**src/rtl/snail_uart_tx_if.sv**
```systemverilog
// CPU RAM write bus as seen by snooping peripherals.
// The CPU side drives it; snoopers only observe.
interface snail_uart_tx_if;
   logic [7:0] ram_addr;
   logic [7:0] ram_wdat;
   logic       ram_wr_;

   modport master (output ram_addr, ram_wdat, ram_wr_);
   modport slave  (input  ram_addr, ram_wdat, ram_wr_);
endinterface

```
**src/rtl/snail_uart_tx.sv**
```systemverilog
// Write-snooping character port: bytes stored to IO_ADDR are queued and
// shifted out on txd as 8N1 frames.
module snail_uart_tx #(
   parameter logic [7:0] IO_ADDR      = 8'h00,
   parameter int         CLKS_PER_BIT = 4,
   parameter int         FIFO_DEPTH   = 4
) (
   input  logic                          clk,
   input  logic                          rst,
   snail_uart_tx_if.slave                bus,
   output logic                          txd,
   output logic                          busy,
   output logic                          fifo_full,
   output logic [$clog2(FIFO_DEPTH):0]   fifo_level,
   output logic                          ovf
);

   localparam int         AW   = $clog2(FIFO_DEPTH);
   localparam int         LW   = AW + 1;
   localparam logic [7:0] CMAX = 8'(CLKS_PER_BIT - 1);

   typedef enum logic [1:0] {IDLE, START, DATA, STOP} state_t;

   state_t        state, state_nxt;
   logic [7:0]    cnt, cnt_nxt;
   logic [2:0]    idx, idx_nxt;
   logic [7:0]    shift, shift_nxt;
   logic          txd_nxt;
   logic          bit_end;

   logic [7:0]    mem [FIFO_DEPTH];
   logic [AW-1:0] wr_ptr, rd_ptr;
   logic          cap, pop, push, drop;
   logic [7:0]    head;

   // ---------------- capture and FIFO ----------------
   assign cap       = !bus.ram_wr_ && (bus.ram_addr == IO_ADDR);
   assign fifo_full = (fifo_level == LW'(FIFO_DEPTH));
   // Pop decision uses the registered level, so a push into an empty
   // FIFO is only seen by the FSM one edge later.
   assign pop       = (state == IDLE) && (fifo_level != '0);
   assign push      = cap && (!fifo_full || pop);
   assign drop      = cap && !push;
   assign head      = mem[rd_ptr];
   assign busy      = (fifo_level != '0) || (state != IDLE);

   always_ff @(posedge clk) begin
      if (push) mem[wr_ptr] <= bus.ram_wdat;
   end

   always_ff @(posedge clk or posedge rst) begin
      if (rst) begin
         wr_ptr     <= '0;
         rd_ptr     <= '0;
         fifo_level <= '0;
         ovf        <= 1'b0;
      end else begin
         if (push) wr_ptr <= wr_ptr + AW'(1);
         if (pop)  rd_ptr <= rd_ptr + AW'(1);
         case ({push, pop})
            2'b10:   fifo_level <= fifo_level + LW'(1);
            2'b01:   fifo_level <= fifo_level - LW'(1);
            default: fifo_level <= fifo_level;
         endcase
         if (drop) ovf <= 1'b1;
      end
   end

   // ---------------- transmit FSM ----------------
   assign bit_end = (cnt == CMAX);

   always_ff @(posedge clk or posedge rst) begin
      if (rst) begin
         state <= IDLE;
         cnt   <= '0;
         idx   <= '0;
         shift <= '0;
         txd   <= 1'b1;
      end else begin
         state <= state_nxt;
         cnt   <= cnt_nxt;
         idx   <= idx_nxt;
         shift <= shift_nxt;
         txd   <= txd_nxt;
      end
   end

   always_comb begin
      state_nxt = state;
      cnt_nxt   = cnt;
      idx_nxt   = idx;
      shift_nxt = shift;
      case (state)
         IDLE: begin
            if (pop) begin
               state_nxt = START;
               cnt_nxt   = '0;
               shift_nxt = head;
            end
         end
         START: begin
            if (bit_end) begin
               state_nxt = DATA;
               cnt_nxt   = '0;
               idx_nxt   = '0;
            end else begin
               cnt_nxt = cnt + 8'd1;
            end
         end
         DATA: begin
            if (bit_end) begin
               cnt_nxt   = '0;
               shift_nxt = {1'b0, shift[7:1]};
               if (idx == 3'd7) state_nxt = STOP;
               else             idx_nxt   = idx + 3'd1;
            end else begin
               cnt_nxt = cnt + 8'd1;
            end
         end
         STOP: begin
            if (bit_end) begin
               state_nxt = IDLE;
               cnt_nxt   = '0;
            end else begin
               cnt_nxt = cnt + 8'd1;
            end
         end
         default: state_nxt = IDLE;
      endcase

      // txd is the registered image of what the next state will drive.
      case (state_nxt)
         START:   txd_nxt = 1'b0;
         DATA:    txd_nxt = shift_nxt[0];
         default: txd_nxt = 1'b1;
      endcase
   end

endmodule

```
**src/flat_wrapper.sv**
```systemverilog
// flat-port wrapper written by rule: the top's interface ports become plain ports
module snail_uart_tx_flat 
#(
   parameter logic [7:0] IO_ADDR      = 8'h00,
   parameter int         CLKS_PER_BIT = 4,
   parameter int         FIFO_DEPTH   = 4
)
  (clk, rst, txd, busy, fifo_full, fifo_level, ovf, bus_ram_addr, bus_ram_wdat, bus_ram_wr_);
  snail_uart_tx_if bus_i ();
  input  logic clk;
  input  logic rst;
  output logic txd;
  output logic busy;
  output logic fifo_full;
  output logic [$clog2(FIFO_DEPTH):0] fifo_level;
  output logic ovf;
  input wire logic [$bits(bus_i.ram_addr)-1:0] bus_ram_addr;
  input wire logic [$bits(bus_i.ram_wdat)-1:0] bus_ram_wdat;
  input wire logic [$bits(bus_i.ram_wr_)-1:0] bus_ram_wr_;
  assign bus_i.ram_addr = bus_ram_addr;
  assign bus_i.ram_wdat = bus_ram_wdat;
  assign bus_i.ram_wr_ = bus_ram_wr_;
  snail_uart_tx #(.IO_ADDR(IO_ADDR), .CLKS_PER_BIT(CLKS_PER_BIT), .FIFO_DEPTH(FIFO_DEPTH)) u_core (.clk(clk), .rst(rst), .bus(bus_i), .txd(txd), .busy(busy), .fifo_full(fifo_full), .fifo_level(fifo_level), .ovf(ovf));
endmodule
```
**config.mk**
```make
export PLATFORM = ihp-sg13g2
export DESIGN_NAME = snail_uart_tx_flat
export DESIGN_NICKNAME = d
export VERILOG_FILES = /design/src/rtl/snail_uart_tx_if.sv /design/src/rtl/snail_uart_tx.sv /design/src/flat_wrapper.sv
export SDC_FILE = /design/constraint.sdc
export NUM_CORES = 1
export LEC_CHECK = 0
export ABC_AREA = 1
export BUFFER_PORTS_ARGS = -buffer_cell sg13g2_buf_4
export CORE_UTILIZATION = 53
export DETAILED_ROUTE_END_ITERATION = 7
export GPL_ROUTABILITY_DRIVEN = 0
export PLACE_DENSITY = 0.84
export SYNTH_ARGS = -nofsm -noshare
export SYNTH_HDL_FRONTEND = slang
export SYNTH_SLANG_ARGS = --single-unit
```
**constraint.sdc**
```tcl
create_clock -name clk -period 1.1 [get_ports clk]
set_clock_uncertainty 0.1 [all_clocks]
set_input_delay 0.11 -clock clk [delete_from_list [all_inputs] [get_ports clk]]
set_output_delay 0.11 -clock clk [all_outputs]
set_load 0.05 [all_outputs]
```
# Word level (Yosys, flattened, before mapping)

Memories as Yosys holds them, arrays and structs flattened.
Cells that the tools add are included.
Widths: inputs -> output; s select.

RAM bits: 32
Bits in registers: 30
Logic and storage cells: 70
Memories kept: 1
Output and inout port bits: 7
Input bits: 19

Memories:

| memory     | depth | bits a word | read ports | clocked after memory_dff | write ports | RTL line            | text |
|---|---|---|---|---|---|---|---|
| u_core.mem | 4     | 8           | 1          | 0                        | 1           | snail_uart_tx.sv:31 | `logic [7:0] mem [FIFO_DEPTH];` |

Add/subtract/negate cells: 6
Reduce and logical (&&, ||, !) cells: 19
Equality and inequality tests: 14
Mux-type cells: 20

Operators by type and width:

| operator            | count |
|---|---|
| $mux 8              | 4 |
| $pmux 8 s2          | 2 |
| $pmux 3 s2          | 2 |
| $mux 2              | 5 |
| $mux 3              | 3 |
| $add 8x1->8 const B | 1 |
| $eq 2x2->1 const B  | 4 |
| $eq 8x2->1 const B  | 1 |
| $logic_not 8->1     | 1 |
| $pmux 2 s4          | 1 |
| $reduce_bool 2->1   | 4 |
| $add 3x1->3 const B | 2 |
| $eq 2x1->1 const B  | 3 |
| $eq 3x3->1 const B  | 2 |
| $ne 2x1->1 const B  | 3 |
| $add 2x1->2 const B | 2 |
| $logic_and 1x1->1   | 4 |
| $reduce_and 4->1    | 1 |
| $logic_not 1->1     | 3 |
| $reduce_and 3->1    | 1 |
| $reduce_bool 3->1   | 1 |
| $reduce_or 3->1     | 1 |
| $sub 3x1->3 const B | 1 |
| $logic_not 2->1     | 1 |
| other kinds (4)     | 6 |

# Depth between registers and ports, before layout

Gate-level depths: netlist of the first run.

Word-level depth: 6
Gate-level depth with buffers: 11
Depth with buffers taken out: 10

# Least setup slack after synthesis of the first run

No wires, ideal clock.

Path type: register to register
From: register u_core.fifo_level[2]
To: memory u_core.mem[0][5]
Setup time: 0.127 ns
Path slack: -0.483 ns
Required time: 0.873 ns
Buffers on the path: 2
Clock period less this slack: 1.583 ns
Arrival time: 1.356 ns
Stages on the path, launching flop included: 11
Cell sequence: dfrbpq_1 > inv_1 > nor3_2 > nand2_1 > nand2_2 > inv_2 > nand3_1 > buf_2 > buf_4 > nand2_1 > o21ai_1

Cells in the longest elaborated chain, start to end: 6
Elaborated cells between the ends (all ways): 8
Classes of those cells: 1 x eq/ne; 2 x mux; 5 x reduce/logical

RTL lines:

| element                      | RTL line            | text |
|---|---|---|
| from (decl)                  | snail_uart_tx.sv:14 | `output logic [$clog2(FIFO_DEPTH):0] fifo_level,` |
| from (signal assigned)       | snail_uart_tx.sv:61 | `2'b10: fifo_level <= fifo_level + LW'(1);` |
| from (signal assigned)       | snail_uart_tx.sv:62 | `2'b01: fifo_level <= fifo_level - LW'(1);` |
| from (signal assigned)       | snail_uart_tx.sv:63 | `default: fifo_level <= fifo_level;` |
| $eq 3x3->1                   | snail_uart_tx.sv:38 | `assign fifo_full = (fifo_level == LW'(FIFO_DEPTH));` |
| net fifo_full                | flat_wrapper.sv:14  | `output logic fifo_full;` |
| $logic_not 1->1              | snail_uart_tx.sv:42 | `assign push = cap && (!fifo_full \|\| pop);` |
| $logic_or 1x1->1             | snail_uart_tx.sv:42 |  |
| $logic_and 1x1->1            | snail_uart_tx.sv:42 |  |
| $mux 1                       | snail_uart_tx.sv:48 | `if (push) mem[wr_ptr] <= bus.ram_wdat;` |
| $mux 1 (implied by the code) | snail_uart_tx.sv:48 |  |
| to (decl)                    | snail_uart_tx.sv:31 |  |

The timed path passes the listed nets, and every way through them passes these cells.

# Final worst setup path of the first run

From: register u_core.state[1]
To: register u_core.fifo_level[1]

Cells in the longest elaborated chain, start to end: 6
Elaborated cells between the ends (all ways): 8
Classes of those cells: 2 x eq/ne; 1 x mux; 5 x reduce/logical

RTL lines:

| element                                         | RTL line            | text |
|---|---|---|
| from (decl)                                     | snail_uart_tx.sv:24 | `state_t state, state_nxt;` |
| from (signal assigned)                          | snail_uart_tx.sv:80 | `state <= state_nxt;` |
| $logic_not 2->1 *                               | snail_uart_tx.sv:41 | `assign pop = (state == IDLE) && (fifo_level != '0);` |
| $logic_and 1x1->1 *                             | snail_uart_tx.sv:41 |  |
| $logic_or 1x1->1                                | snail_uart_tx.sv:42 |  |
| $logic_and 1x1->1                               | snail_uart_tx.sv:42 |  |
| $eq 2x1->1 or $eq 2x2->1 (tied branches)        | snail_uart_tx.sv:60 | `case ({push, pop})` |
| $pmux 3 s2 or $reduce_bool 2->1 (tied branches) | n/a                 |  |

Every way passes the cells marked *; elsewhere a longest branch is shown, timed or not.
A chain may end at the register's enable or synchronous reset.

==> flow_summary.json, run 1 <==
{
  "die_h_um": 136,
  "syn_area_sq_um": 5430,
  "dp_hpwl_mm": 7.41,
  "die_w_um": 136,
  "insertion_delay_ns": 0.33,
  "post-route-period-util_pct": 112,
  "hold_ws_ns": 0.0920,
  "maxCapViolations": 0,
  "grt_max_degree": 17,
  "grt_pass1_wl_mm": 16.7,
  "grtUsagemetal3_pct": 10.7,
  "critPathMaxStageDelay_ns": 0.19,
  "dieArea_sq_um": 18600,
  "rsz0062_at_grt": "true",
  "path_delay_family": "simple AND/OR/NAND/NOR gates",
  "hold_path.class": "primary input to flop",
  "drv_slew": 0,
  "setup_total_negative_slack_ns": -1.90,
  "pwr-share-comb_pct": 5.7,
  "routedWlPerCell_um": 23.1,
  "internal-power_mw": 4.43,
  "syn_to_final_growth_pct": 40.2,
  "setup_viol": 51,
  "critPathKind": "flop to flop",
  "drtIter0Drc": 235,
  "ant_nets": 0,
  "num_antenna_cells": 0,
  "min_delay_path_depth": 6,
  "worstPathRequired_ns": 1.20,
  "fmax_mhz": 811,
  "p_switching_mw": 0.867,
  "ys_types": 28,
  "path_cells": "nor2_2 > inv_2 > a21oi_2 > inv_4 > nor2_2 > xor2_1 > nand2_1 > o21ai_1",
  "cpMaxStageDelayCell": "dfrbpq_2",
  "multi_input_comb_area_sq_um": 2190,
  "initial_core_util_pct": 54.9,
  "cts.clk_slew.worst_paths_ns": 0.03,
  "nNetsFinal": 516,
  "cp_max_fo": 5,
  "finalHoldViolCount": 0,
  "grt_overflow_total": 0,
  "drive_above_1_share_pct": 30.5,
  "relSlewSlack_pct": 90.1,
  "busiest_layer": "Metal2",
  "nFillCells": 402,
  "use_metal2_pct": 23.0,
  "worst_slew_pin_slew_ns": 0.248,
  "rows": 26,
  "final_common_cell": "buf_1",
  "cts_tree": "done",
  "vias": 2924,
  "powerDensity_nw_per_um2": 695,
  "grtUsageTotal_pct": 8.10,
  "cts-root-buf": "buf_4",
  "crit_top_cell": "nor2_2",
  "ys_seq_area_share_pct": 55.9,
  "drc": 0,
  "fin_ws_ns": -0.133,
  "syn_inst": 343,
  "pin_count": 26,
  "ir_worst_vdd_v": 0.00647,
  "seq_power_share_pct": 58.3,
  "postSynthRegisterBits": 62,
  "clock_path_buffers": 2,
  "finalCriticalPeriod_ns": 1.23,
  "final_cell_mix": "buf_1 (57), dfrbpq_1 (53), o21ai_1 (50), nand2_1 (48), inv_1 (38)",
  "violations": "fanout limit, setup timing",
  "ff2ff_path_depth": 8,
  "antenna_found_initial": 0,
  "cp-end-kind": "flop",
  "synth_warnings": 1,
  "start_kind": "flop",
  "fanout_violations": 1,
  "path_depth": 8,
  "use_metal4_pct": 0.204,
  "vias_per_cell": 5.74,
  "switching_share_pct": 16.4,
  "total_leakage_power_nw": 206,
  "grt_pass1_vias": 2771,
  "outcome": "finished, violations left",
  "clkPwrFrac_pct": 36.0,
  "cp.arrival_ns": 1.33,
  "seqCellArea_sq_um": 3050,
  "dr.pass1.iters": 4,
  "portBuffers": 25,
  "synth_area_per_cell_sq_um": 15.8,
  "path_buf_inv": 2,
  "tap_cells": 0,
  "cts_made_buffers": 17,
  "cts.sinks": 62,
  "htree_levels": 4,
  "core_region_area_sq_um": 9910,
  "wl_mm": 11.7
}
==> through the flow <==
stage / total power, mW / instance area [sq um] / util [%] / instances / worst slack [ns]
global route: 5.45 / 7620 / 76.9 / 509 / -0.267
finish: 5.29 / 7620 / 76.9 / 509 / -0.133
CTS: 5.25 / 7280 / 73.4 / 494 / -0.0897
detailed placement: 3.34 / 6420 / 64.8 / 440 / -0.0420
floorplan: 3.24 / 5740 / - / 374 / -0.291
global placement: 3.33 / 6420 / 64.8 / 440 / -0.00177
==> final timing paths <==
kind	slack (ns)	start	endpoint
min	0.09	bus_ram_addr[5]	u_core.ovf
max reg2reg	-0.13	u_core.state[1]	u_core.fifo_level[1]
min reg2reg	0.19	u_core.mem[3][0]	u_core.mem[3][0]
min in group asynchronous	0.38	rst	u_core.shift[0]
max in group asynchronous	0.20	rst	u_core.cnt[3]
max	-0.13	u_core.state[1]	u_core.fifo_level[1]
==> kinds of logic after synthesis <==
logic type | after synthesis | share of synthesized area [%]
buf+inv | 55 | 6.94
other cells | 1 | 0.134
flops | 62 | 55.9
xor+xnor | 7 | 1.87
mux | 1 | 0.334
compound gates | 86 | 15.2
simple gates | 131 | 19.6
==> worst min-delay path, stage by stage <==
cell and delay (ns):
buf_4 0.07, nor3_2 0.03, nor2b_2 0.08, buf_1 0.08, nand2b_1 0.05, nand2b_1 0.06
==> Yosys cell counts <==
library cell | number | share of area, %
nand2_1 | 72 | 9.6
dfrbpq_1 | 62 | 56
o21ai_1 | 50 | 8.3
inv_1 | 40 | 4.0
a21oi_1 | 27 | 4.5
nor2_1 | 19 | 2.5
nand3_1 | 15 | 2.5
a221oi_1 | 6 | 1.6
nor2_2 | 6 | 1.2
nand2_2 | 5 | 1.0
nor2b_1 | 5 | 0.83
xnor2_1 | 5 | 1.3
buf_4 | 4 | 1.1
inv_2 | 4 | 0.53
buf_1 | 3 | 0.40
buf_2 | 3 | 0.50
nand2b_1 | 3 | 0.50
a21oi_2 | 2 | 0.53
nor3_2 | 2 | 0.60
xor2_1 | 2 | 0.53
a22oi_1 | 1 | 0.20
buf_8 | 1 | 0.43
mux2_1 | 1 | 0.33
nand3b_1 | 1 | 0.23
nor2b_2 | 1 | 0.23
nor4_1 | 1 | 0.20
or2_1 | 1 | 0.17
tiehi | 1 | 0.13
==> power groups by stage <==
| stage | clock (mW) | sequential [mW] | combinational [mW] |
|---|---|---|---|
| 6_report | 1.91 | 3.09 | 0.300 |
| 5_1_grt | 2.04 | 3.09 | 0.325 |
| 3_5_place_dp | 0 | 3.11 | 0.222 |
| 3_3_place_gp | 0 | 3.11 | 0.214 |
| 2_1_floorplan | 0 | 3.13 | 0.106 |
| 4_1_cts | 1.91 | 3.08 | 0.260 |
==> state kept, by name (all words and copies together), names as in the netlist <==
| register | count |
|---|---|
| u_core.ovf | 1 |
| u_core.txd | 1 |
| u_core.shift | 8 |
| u_core.fifo_level | 3 |
| u_core.mem | 32 |
| u_core.wr_ptr | 2 |
| u_core.rd_ptr | 2 |
| u_core.cnt | 8 |
| u_core.idx | 3 |
| u_core.state | 2 |
==> repair_timing <==
| item | in CTS | in global routing |
|---|---|---|
| setup endpoints to repair | 13 | 56 |
| pin swaps | 11 | 22 |
| hold endpoints to repair | 34 | 0 |
| hold buffers | 9 | 0 |
| gates resized for setup | 26 | 51 |
| setup buffers | 16 | 21 |
==> final cells by class <==
| cell class | instances | area share (%) |
|---|---|---|
| Timing Repair Buffer | 115 | 18.3 |
| Tie cell | 32 | 3.05 |
| Sequential cell | 62 | 40.1 |
| Clock buffer | 29 | 6.29 |
| Multi-Input combinational cell | 225 | 28.7 |
| Inverter | 44 | 3.48 |
| Clock inverter | 2 | 0.143 |
==> routing by layer <==
layer / share of wire [%] / wire [um]
Metal2: 54 / 6310
Metal3: 33 / 3930
Metal4: 12 / 1460
Metal5: 0.31 / 36
No activity file was read; power rests on OpenSTA's default activity.
==> run 2, diff against run 1 <==
==> constraint.sdc (replaced) <==
create_clock -name clk -period 1.1 [get_ports clk]
set_clock_uncertainty 0.1 [all_clocks]
set_input_delay 0.11 -clock clk [delete_from_list [all_inputs] [get_ports clk]]
set_output_delay 0.11 -clock clk [all_outputs]
set_load 0.01 [all_outputs]
==> run 2 against run 1 <==
  * The flow still finishes with violations (fanout limit, setup timing)
  * Cell count decreased by 3.5%
  * Non-clock buffer count decreased by 6
  * Wire length decreased by 5.9%
  * Critical path type unchanged
  * Highest routed layer is now Metal4
==> flow_summary.json, run 2 (synthesis results as in run 1) <==
{
  "cp-end-kind": "flop",
  "vias": 2811,
  "num_antenna_cells": 0,
  "dpl_cell_area_sq_um": 6460,
  "pin_count": 26,
  "initial_core_util_pct": 54.9,
  "cts_tree": "done",
  "nNetsFinal": 510,
  "largest_register_ffs": 32,
  "r2r_slack_ns": -0.16,
  "die_h_um": 136,
  "largest_registers": "u_core.mem x32, u_core.cnt x8, u_core.shift x8",
  "drtIter0Drc": 224,
  "final_cell_mix": "nand2_1 (56), dfrbpq_1 (55), o21ai_1 (50), buf_1 (41), inv_1 (38)",
  "maxCapViolations": 0,
  "fmax_mhz": 794,
  "dr.pass1.iters": 4,
  "drv_slew": 0,
  "drive_above_1_share_pct": 28.9,
  "rows": 26,
  "finalCriticalPeriod_ns": 1.26,
  "routedWlPerCell_um": 22.5,
  "cts.sinks": 62,
  "largest_register": "u_core.mem",
  "portBuffers": 25,
  "fin_total_pwr_mw": 5.06,
  "cpMaxStageDelayCell": "dfrbpq_2",
  "setup_viol": 50,
  "place_ws_ns": -0.0450,
  "core_region_area_sq_um": 9910,
  "ir_worst_vdd_v": 0.00505,
  "final_util_pct": 75.5,
  "fanout_violations": 1,
  "relSlewSlack_pct": 91.3,
  "grt_pass1_wl_mm": 16.4,
  "path_buf_inv": 4,
  "fin_ws_ns": -0.160,
  "grt_overflow_total": 0,
  "hold_ws_ns": 0.0553,
  "worst_slew_pin_slew_ns": 0.217,
  "ff2ff_path_depth": 10,
  "cp_max_fo": 4,
  "antenna_found_initial": 0,
  "dieArea_sq_um": 18600,
  "cts_made_buffers": 17,
  "cts.clk_slew.worst_paths_ns": 0.03,
  "path_depth": 10,
  "hold_path.class": "primary input to asynchronous set/reset pin",
  "finalHoldViolCount": 0,
  "grt_pass1_vias": 2749,
  "cp-startpoint": "u_core.state[1]",
  "rsz0062_at_grt": "true",
  "start_kind": "flop",
  "total_leakage_power_nw": 212,
  "ant_nets": 0,
  "post-route-period-util_pct": 115,
  "worst_r2r_endpoint": "u_core.fifo_level[1]",
  "grt_max_degree": 17,
  "insertion_delay_ns": 0.33,
  "final_common_cell": "nand2_1",
  "grtUsageTotal_pct": 8.16,
  "violations": "fanout limit, setup timing",
  "path_delay_family": "simple AND/OR/NAND/NOR gates",
  "htree_levels": 4,
  "stdcell_area_sq_um": 7480,
  "seqCellArea_sq_um": 3050,
  "syn_to_final_growth_pct": 37.7,
  "clock_path_buffers": 2,
  "vias_per_cell": 5.73,
  "powerDensity_nw_per_um2": 676,
  "wl_mm": 11.0,
  "critPathKind": "flop to flop",
  "drc": 0,
  "outcome": "finished, violations left",
  "nFillCells": 419,
  "tap_cells": 0,
  "dp_hpwl_mm": 7.26,
  "path_cells": "nor2_2 > buf_1 > inv_2 > a21oi_2 > inv_4 > nor2_2 > inv_1 > o21ai_1 > nand2_1 > o21ai_1",
  "critPathMaxStageDelay_ns": 0.19,
  "worstPathRequired_ns": 1.20,
  "die_w_um": 136,
  "reg2reg_from": "u_core.state[1]",
  "cp.arrival_ns": 1.36,
  "multi_input_comb_area_sq_um": 2150,
  "cts-root-buf": "buf_4"
}
-- run 2: area by class of cell --
cell class,instances,area share (%)
clock inverters,2,0.145
tie cells,32,3.10
clock buffers,17,5.24
inverters,44,3.49
repair buffers,109,18.5
flip-flops and latches,62,40.8
multi-input cells,225,28.7
-- run 2: where the power goes --
group          internal, mW  switching, mW
clock                  1.10          0.632
combinational         0.118          0.120
sequential             3.07         0.0188
-- run 2: worst max-delay path by stage --
| stage | endpoint |
|---|---|
| after global placement | u_core.mem[0][2] |
| after floorplan | u_core.mem[0][5] |
| after detailed placement | u_core.mem[1][7] |
| after CTS | busy |
| final | u_core.fifo_level[1] |
| after global routing | u_core.fifo_level[1] |
-- run 2: layer usage --
metal | part of all wire [%] | track usage, % | routed length (um)
Metal5 | 0 | 0 | 0
Metal4 | 7.4 | 0.178 | 814
Metal3 | 37 | 11.7 | 4060
Metal2 | 56 | 22.1 | 6170
-- run 2: worst reg2reg max path, delay by kind of cell (launching register included) --
family / cells / stage delay [ns]
flops: 1 / 0.19
simple gates: 3 / 0.29
buf+inv: 4 / 0.26
compound gates: 3 / 0.28
-- run 2: stage by stage --
stage / TNS, ns / instances
after floorplan: 0 / 374
after global placement: -0.00968 / 442
after detailed placement: -0.835 / 442
after CTS: -0.154 / 476
after global routing: -8.01 / 491
final: -3.51 / 491
-- run 2: what timing repair did --
| item | CTS | global route |
|---|---|---|
| pin swaps | 5 | 18 |
| gates resized for setup | 11 | 57 |
| setup buffers | 7 | 20 |
| endpoints found under the hold margin | 32 | 0 |
| hold buffers | 8 | 0 |
| endpoints found under the setup margin | 13 | 58 |
==> run 3, diff against run 2 <==
--- a/config.mk
+++ b/config.mk
@@ -8,6 +8,7 @@
 export ABC_AREA = 1
 export BUFFER_PORTS_ARGS = -buffer_cell sg13g2_buf_4
 export CORE_UTILIZATION = 53
+export CTS_BUF_LIST = sg13g2_buf_4 sg13g2_buf_8 sg13g2_buf_16
 export DETAILED_ROUTE_END_ITERATION = 7
 export GPL_ROUTABILITY_DRIVEN = 0
 export PLACE_DENSITY = 0.84
==> run 3 against run 2 <==
  * The flow still finishes with violations (fanout limit, setup timing)
  * Sequential power about the same
  * Fmax decreased by 5.7%
  * Utilization increased by 7.2 points
  * Sequential share of layout area decreased by 3.5 points
  * Critical path depth decreased by 5
  * Combinational power increased by 13%
  * Via count increased by 2.9%
  * Largest power group unchanged
==> flow_summary.json, run 3 (synthesis results as in run 1) <==
{
  "critPathKind": "flop to primary output",
  "fmax_mhz": 749,
  "maxCapViolations": 0,
  "cp-end-kind": "primary output",
  "finalCriticalPeriod_ns": 1.34,
  "portBuffers": 25,
  "hold_path.class": "primary input to flop",
  "final_cell_mix": "dfrbpq_1 (55), nand2_1 (52), o21ai_1 (50), buf_1 (40), inv_1 (39)",
  "violations": "fanout limit, setup timing",
  "grt_pass1_vias": 2999,
  "hold_ws_ns": 0.179,
  "dp_hpwl_mm": 7.26,
  "place_ws_ns": -0.0450,
  "reg2reg_from": "u_core.state[1]",
  "fin_ws_ns": -0.235,
  "ir_worst_vdd_v": 0.0103,
  "die_h_um": 136,
  "fanout_violations": 1,
  "r2r_slack_ns": -0.23,
  "grt_max_degree": 17,
  "rsz0062_at_grt": "true",
  "finalNonFillerCells": 508,
  "wl_mm": 11.9,
  "cts.clk_slew.worst_paths_ns": 0.03,
  "relSlewSlack_pct": 86.7,
  "path_delay_family": "buffers and inverters",
  "outcome": "finished, violations left",
  "drive_above_1_share_pct": 30.9,
  "cpMaxStageDelayCell": "dfrbpq_2",
  "dr.pass1.iters": 4,
  "worst_r2r_endpoint": "u_core.mem[2][3]",
  "place_inst": 442,
  "fin_total_pwr_mw": 6.41,
  "cts-root-buf": "buf_4",
  "finalHoldViolCount": 0,
  "worst_slew_pin_slew_ns": 0.332,
  "cp.arrival_ns": 1.13,
  "routedWlPerCell_um": 23.5,
  "num_antenna_cells": 0,
  "grt_pass1_wl_mm": 18.4,
  "worstPathRequired_ns": 0.89,
  "min_delay_path_depth": 4,
  "grt_overflow_total": 0,
  "antenna_found_initial": 0,
  "largest_registers": "u_core.mem x32, u_core.cnt x8, u_core.shift x8",
  "syn_to_final_growth_pct": 50.8,
  "whs_endpoint": "u_core.mem[0][1]",
  "post-route-period-util_pct": 121,
  "grtUsageTotal_pct": 9.05,
  "htree_levels": 4,
  "largest_register_ffs": 32,
  "setup_total_negative_slack_ns": -8.93,
  "vias": 2893,
  "crit_top_cell": "buf_2",
  "rows": 26,
  "cts.sinks": 62,
  "holdCritStartpoint": "bus_ram_wdat[1]",
  "initial_core_util_pct": 54.9,
  "clock_path_buffers": 2,
  "drc": 0,
  "nNetsFinal": 527,
  "ant_nets": 0,
  "total_leakage_power_nw": 194,
  "cts_made_buffers": 17,
  "nFillCells": 332,
  "cts_tree": "done",
  "critPathMaxStageDelay_ns": 0.19,
  "path_buf_inv": 3,
  "drv_slew": 0,
  "drtIter0Drc": 204,
  "cp_max_fo": 2,
  "setup_viol": 54,
  "insertion_delay_ns": 0.46,
  "pin_count": 26,
  "ff2ff_path_depth": 11,
  "dieArea_sq_um": 18600,
  "start_kind": "flop",
  "die_w_um": 136,
  "core_region_area_sq_um": 9910,
  "tap_cells": 0,
  "powerDensity_nw_per_um2": 783,
  "final_common_cell": "dfrbpq_1",
  "vias_per_cell": 5.69,
  "path_cells": "nor2_2 > buf_2 > nand3_1 > buf_2 > buf_8",
  "largest_register": "u_core.mem"
}
run 3: metrics by stage:
stage | utilization (%) | area (sq um)
6_report | 82.7 | 8200
5_1_grt | 82.7 | 8200
4_1_cts | 79.4 | 7860
3_5_place_dp | 65.2 | 6460
3_3_place_gp | 65.2 | 6460
2_1_floorplan | - | 5690
run 3: layout make-up:
cell class	instances	area [sq um]	area share [%]
Multi-Input combinational cell	225	2180	26.6
Clock buffer	17	740	9.03
Sequential cell	62	3050	37.2
Inverter	44	263	3.21
Clock inverter	2	10.9	0.133
Tie cell	32	232	2.83
Timing Repair Buffer	126	1720	20.9
run 3: per-layer routing:
metal | track usage, % | wire [um] | up-vias
Metal1 | - | - | 1466
Metal2 | 24.5 | 6960 | 1325
Metal3 | 12.5 | 4350 | 99
Metal4 | 0.713 | 605 | 3
Metal5 | 0 | 22 | -
run 3: worst max path at each step:
stage                          from          endpoint  cells past startpoint
3_5_place_dp            bus_ram_wr_  u_core.mem[1][7]                      9
4_1_cts             u_core.state[0]              busy                      5
6_report            u_core.state[1]              busy                      5
5_1_grt             u_core.state[1]  u_core.mem[3][7]                     11
2_1_floorplan  u_core.fifo_level[2]  u_core.mem[0][5]                     10
3_3_place_gp        bus_ram_addr[0]  u_core.mem[0][2]                     10
run 3: power by group:
| group | switching, mW | internal, mW | total (mW) |
|---|---|---|---|
| clock | 0.834 | 2.23 | 3.06 |
| combinational | 0.130 | 0.139 | 0.268 |
| sequential | 0.0194 | 3.07 | 3.09 |
| total | 0.983 | 5.43 | 6.41 |
run 3: what timing repair did:
item,CTS,global route
cloned,0,0
gates resized for setup,33,57
pin swaps,15,21
hold buffers,18,0
endpoints found under the hold margin,39,0
setup buffers,27,15
endpoints found under the setup margin,29,59
run 3: worst register-to-register path: stages (launching register included):
cell and delay, ns:
dfrbpq_2 0.19, nor2_2 0.07, buf_1 0.08, buf_2 0.08
inv_4 0.04, nand2_2 0.04, nand2_2 0.09, buf_1 0.10
inv_2 0.04, nand3_1 0.12, buf_4 0.14, o21ai_1 0.10
